--- src/rtl/led_s2p_rx.sv ---
// led_s2p_rx: serial-to-parallel receiver for the LED shift-register link.
// Conditions the slow serial lines into the clk domain, shifts one frame in
// MSB first, ends the frame on an s_clk-high idle timeout and publishes the
// word with a one-cycle frame_valid strobe.
// Optional feature: define LED_S2P_RX_SYNC2_EN for a 2-flop synchronizer
// per serial input (default build uses a single register stage).
module led_s2p_rx #(
  parameter int DATA_W   = 16,
  parameter int IDLE_CYC = 1024,
  parameter int CNT_W    = 11
) (
  input  logic                        clk,
  input  logic                        rst,
  input  logic                        s_clk,
  input  logic                        s_do_n,
  input  logic                        s_en,
  input  logic                        s_clr_n,
  output logic [DATA_W-1:0]           data,
  output logic                        frame_valid,
  output logic                        frame_err,
  output logic                        busy,
  output logic [$clog2(DATA_W)+1:0]   bit_cnt
);

  localparam int BC_W = $clog2(DATA_W) + 2;
  localparam logic [CNT_W-1:0] IDLE_LAST = CNT_W'(IDLE_CYC - 1);
  localparam logic [BC_W-1:0]  FULL_CNT  = BC_W'(DATA_W);
  // Idle levels of {s_clk, s_do_n, s_en, s_clr_n}
  localparam logic [3:0] SYNC_IDLE = 4'b1101;

  typedef enum logic [1:0] {
    IDLE  = 2'd0,
    SHIFT = 2'd1,
    DONE  = 2'd2
  } state_t;

  state_t               state;
  logic [3:0]           sync_q;
  logic                 clk_s;
  logic                 do_n_s;
  logic                 en_s;
  logic                 clr_n_s;
  logic                 s_clk_prev;
  logic                 rise;
  logic                 rx_bit;
  logic [DATA_W-1:0]    shreg;
  logic [CNT_W-1:0]     idle_cnt;

`ifdef LED_S2P_RX_SYNC2_EN
  logic [3:0] sync_meta;

  // Two-flop synchronizer for the asynchronous serial inputs
  always_ff @(posedge clk) begin
    if (rst) begin
      sync_meta <= SYNC_IDLE;
      sync_q    <= SYNC_IDLE;
    end else begin
      sync_meta <= {s_clk, s_do_n, s_en, s_clr_n};
      sync_q    <= sync_meta;
    end
  end
`else
  // Single register stage for synchronous loopback / simulation
  always_ff @(posedge clk) begin
    if (rst) begin
      sync_q <= SYNC_IDLE;
    end else begin
      sync_q <= {s_clk, s_do_n, s_en, s_clr_n};
    end
  end
`endif

  assign {clk_s, do_n_s, en_s, clr_n_s} = sync_q;
  assign rise   = clk_s & ~s_clk_prev;
  assign rx_bit = ~do_n_s;

  // Receive FSM with registered outputs; the publish/error decision is taken
  // on the edge entering DONE so frame_valid is high exactly during DONE.
  always_ff @(posedge clk) begin
    if (rst) begin
      state       <= IDLE;
      shreg       <= '0;
      bit_cnt     <= '0;
      idle_cnt    <= '0;
      data        <= '0;
      frame_valid <= 1'b0;
      frame_err   <= 1'b0;
      busy        <= 1'b0;
      s_clk_prev  <= 1'b1;
    end else begin
      s_clk_prev  <= clk_s;
      frame_valid <= 1'b0;

      // Clear first so a same-cycle publish below overrides it
      if (!clr_n_s) begin
        data      <= '0;
        frame_err <= 1'b0;
      end

      case (state)
        IDLE: begin
          if (rise && en_s) begin
            shreg    <= {shreg[DATA_W-2:0], rx_bit};
            bit_cnt  <= BC_W'(1);
            idle_cnt <= '0;
            busy     <= 1'b1;
            state    <= SHIFT;
          end
        end

        SHIFT: begin
          if (rise && en_s) begin
            shreg    <= {shreg[DATA_W-2:0], rx_bit};
            idle_cnt <= '0;
            if (bit_cnt != '1) begin
              bit_cnt <= bit_cnt + BC_W'(1);
            end
          end else if (idle_cnt == IDLE_LAST) begin
            busy  <= 1'b0;
            state <= DONE;
            if (bit_cnt == FULL_CNT) begin
              data        <= shreg;
              frame_valid <= 1'b1;
            end else begin
              frame_err <= 1'b1;
            end
          end else if (clk_s) begin
            idle_cnt <= idle_cnt + CNT_W'(1);
          end else begin
            idle_cnt <= '0;
          end
        end

        DONE: begin
          bit_cnt  <= '0;
          idle_cnt <= '0;
          state    <= IDLE;
        end

        default: begin
          state <= IDLE;
        end
      endcase
    end
  end

endmodule

--- config.mk ---
export PLATFORM = asap7
export DESIGN_NAME = led_s2p_rx
export DESIGN_NICKNAME = d
export VERILOG_FILES = /design/src/rtl/led_s2p_rx.sv
export SDC_FILE = /design/constraint.sdc
export NUM_CORES = 1
export LEC_CHECK = 0
export ABC_AREA = 1
export BUFFER_PORTS_ARGS = -buffer_cell BUFx4_ASAP7_75t_R
export CELL_PAD_IN_SITES_DETAIL_PLACEMENT = 0
export CELL_PAD_IN_SITES_GLOBAL_PLACEMENT = 2
export CORE_ASPECT_RATIO = 0.5
export CORE_MARGIN = 1
export CORE_UTILIZATION = 35
export CORNER = BC
export CTS_CLUSTER_SIZE = 20
export DETAILED_ROUTE_END_ITERATION = 10
export PLACE_DENSITY = 0.76
export SYNTH_ARGS = -nofsm -noshare
export SYNTH_HDL_FRONTEND = slang
export SYNTH_SLANG_ARGS = --single-unit
--- constraint.sdc ---
# times in ps, capacitances in fF
create_clock -name clk -period 184 [get_ports clk]
set_input_delay 27.6 -clock clk [delete_from_list [all_inputs] [get_ports clk]]
set_output_delay 27.6 -clock clk [all_outputs]
set_load 5 [all_outputs]
==> flow_metrics.py <==
metrics = {
    "die": {
        "row_count": 29,
        "fp.dieArea_um2": 177,
        "ioPinCount": 31,
        "start_util": 0.356,
        "die_x_um": 17.8,
        "design.core.area_um2": 123,
        "dieHeight_um": 9.92,
    },
    "synthesis": {
        "synth.top_cell.area_share": 0.392,
        "synth.distinct_cells": 22,
        "synth_nets": 363,
        "synth_top_cell_by_area": "DFFHQNx1",
        "synth_common_cells": "NAND2x1 (72), INVx1 (63), DFFHQNx1 (59)",
        "synth.area.top_cells": "DFFHQNx1 (39%), NAND2x1 (14%), AOI21x1 (8.5%)",
        "seq_area_frac_synth": 0.392,
        "ys_ff_latch": 59,
        "syn-cell-area_um2": 43.9,
        "synth_most_common_cell": "NAND2x1",
        "ys_warn_count": 1,
        "syn_avg_cell_area_um2": 0.123,
        "syn_inst": 357,
        "synth-async-reset-ratio": 0,
        "synth_top_flop_cell": "DFFHQNx1",
    },
    "power_and_ir_drop": {
        "ir_worst_vdd_uv": 4150,
        "power_leakage_nw": 34.2,
        "power_density_mw_per_mm2": 17500,
    },
    "timing": {
        "setup_viol": 0,
        "tightest_slew_ps": 64.6,
        "fmax_mhz": 5700,
        "fin_setup_tns_ps": 0,
        "whs_ps": 10.4,
        "hold_viol": 0,
        "fin_skew_ps": 2.53,
        "min_period_over_period": 0.953,
        "slew_viol_final": 0,
        "maxSlewHeadroom": 0.798,
        "fin_crit_ps": 175,
        "rsz0062_at_grt": "no",
        "layout_setup_ws_ps": 8.58,
    },
    "critical_path": {
        "rrSetupSlack_ps": 9,
        "crit_type": "reg -> reg",
        "critPathCapture": "bit_cnt[2]",
        "cpPeakStageDelay_ps": 50,
        "cp_data_required_time_ps": 217,
        "cp_max_fo": 5,
        "cp-start-kind": "register",
        "rr_startpoint": "bit_cnt[0]",
        "end_kind": "register",
        "cp_cell_sequence": "NOR2x1 -> NAND2x1 -> NOR2x1 -> NAND2x1 -> OAI21x1 -> INVx1 -> NAND2x1 -> AOI21x1",
        "cp.depth": 8,
        "ff2ff_path_depth": 8,
        "crit_start": "bit_cnt[0]",
        "crit_path_top_delay_cell": "DFFHQNx2",
        "r2r_end": "bit_cnt[2]",
        "critPathTopFamily": "simple AND/OR/NAND/NOR gates",
        "cp_common_cell": "NAND2x1",
        "critPathBufInv": 1,
        "critPathArrivalTime_ps": 209,
    },
    "worst_hold_path": {
        "hold_class": "in -> reg",
    },
    "clocking": {
        "clk_latency_ps": 45,
        "clk_pin_slew_ps": 15,
        "clock_sinks": 59,
        "cts_tree": "built",
        "cts_root_buf": "BUFx4",
        "htreeDepth": 3,
        "cts_buffers": 9,
        "cts.path.max_buffers": 2,
    },
    "routing": {
        "avgRoutedWirePerCell_um": 1.51,
        "ant_nets": 0,
        "via_per_inst": 5.93,
        "drt_iter0_drc": 40,
        "num_vias": 2798,
        "drc": 0,
        "drt_wl_total_um": 714,
        "firstDrtPassIters": 2,
    },
    "placement": {
        "gp_congestion": 0.532,
        "placedCellCount": 449,
        "post_dp_cell_area_um2": 49.5,
        "port_buffers": 30,
        "dp.final_hpwl_um": 514,
        "place_ws_ps": 1.44,
    },
    "global_routing": {
        "grt_pass1_vias": 2808,
        "top_usage_layer": "M2",
        "grt_util_all_layers": 0.0536,
        "grtUsagem4": 0.0259,
        "grt_use_m3": 0.106,
        "grt_start_max_net_pins": 38,
        "m2_usage": 0.115,
        "grt_pass1_wl_um": 1220,
        "grt_remaining_overflow": 0,
    },
    "cells_and_area": {
        "syn_to_final_growth_pct": 17.7,
        "antenna_cells": 0,
        "drive_gt1_frac": 0.297,
        "fill_cells": 631,
        "fin_cells": 472,
        "nNetsFinal": 415,
        "stdcell_area_um2": 51.7,
    },
    "flow_run": {
        "cap_violations": 0,
    },
    "status": {
        "status": "finished clean",
    },
}
[state kept, by name, summed over array words and instances (netlist names)]
register     flops
bit_cnt          6
data            16
sync_q           4
idle_cnt        11
s_clk_prev       1
state            2
frame_err        1
frame_valid      1
shreg           16
busy             1
[worst reg2reg max path, stage by stage (launching register included)]
cell,delay [ps]
DFFHQNx2,50
NOR2x1,17
NAND2x1,16
NOR2x1,15
NAND2x1,15
OAI21x1,17
INVx1,17
NAND2x1,9
AOI21x1,9
[cell type report]
type                            instances  area [um2]  area share
Clock inverter                          3       0.248     0.00480
Sequential cell                        59        17.2       0.334
Clock buffer                           13        1.34      0.0260
Multi-Input combinational cell        217        22.6       0.437
Tap cell                               58        1.69      0.0327
Timing Repair Buffer                   57        5.66       0.109
Inverter                               65        2.90      0.0561
[timing repair]
item	4_1_cts	5_1_grt
gates resized for setup	0	2
setup buffers	0	3
endpoints found under the setup margin	0	16
hold buffers	4	0
endpoints found under the hold margin	4	0
[where the power goes]
part	switching [mW]	internal (mW)	total [mW]
Sequential	0.00386	0.489	0.493
Clock	0.189	0.172	0.361
Combinational	0.0296	0.0194	0.0489
[cell families (layout without fill, tap and decap cells)]
logic type / Yosys count / count (layout) / synth area share
and+or+nand+nor: 129 / 129 / 0.272
AOI/OAI and AO/OA: 80 / 80 / 0.213
buffers and inverters: 81 / 138 / 0.0936
DFF: 59 / 59 / 0.392
xor gates and xnor gates: 8 / 8 / 0.0292
[worst min path at each step]
stage / start / end / slack [ps] / cells past startpoint
after floorplan: s_en / sync_q[1] / 30 / 1
final: s_en / sync_q[1] / 10 / 3
after global placement: sync_q[3] / s_clk_prev / 39 / 1
after detailed placement: sync_q[3] / s_clk_prev / 39 / 1
after CTS: s_en / sync_q[1] / 10 / 3
after global routing: s_en / sync_q[1] / 8 / 3
[cells in the final DEF (no fill, tap or decap), types with 5 or more instances in the layout]
| cell | count |
|---|---|
| AND2x2 | 7 |
| DFFHQNx1 | 56 |
| INVx1 | 61 |
| NAND2x1 | 72 |
| AOI21x1 | 32 |
| BUFx2 | 5 |
| BUFx6f | 5 |
| BUFx3 | 18 |
| XOR2x2 | 8 |
| OA211x2 | 16 |
| OAI21x1 | 23 |
| NOR2x1 | 34 |
| BUFx4 | 39 |
[layer usage]
layer,routed length (um),vias up
M1,-,1204
M2,306,1499
M3,348,69
M4,36,26
M5,22,0
M6,0,0
M7,0,-
[stage by stage]
step / util / power (mW)
after floorplan: - / 0.547
after global placement: 0.401 / 0.556
after detailed placement: 0.401 / 0.556
after CTS: 0.416 / 0.908
after global routing: 0.419 / 0.928
final: 0.419 / 0.903
Note: power is estimated with default switching activity, not from simulation.
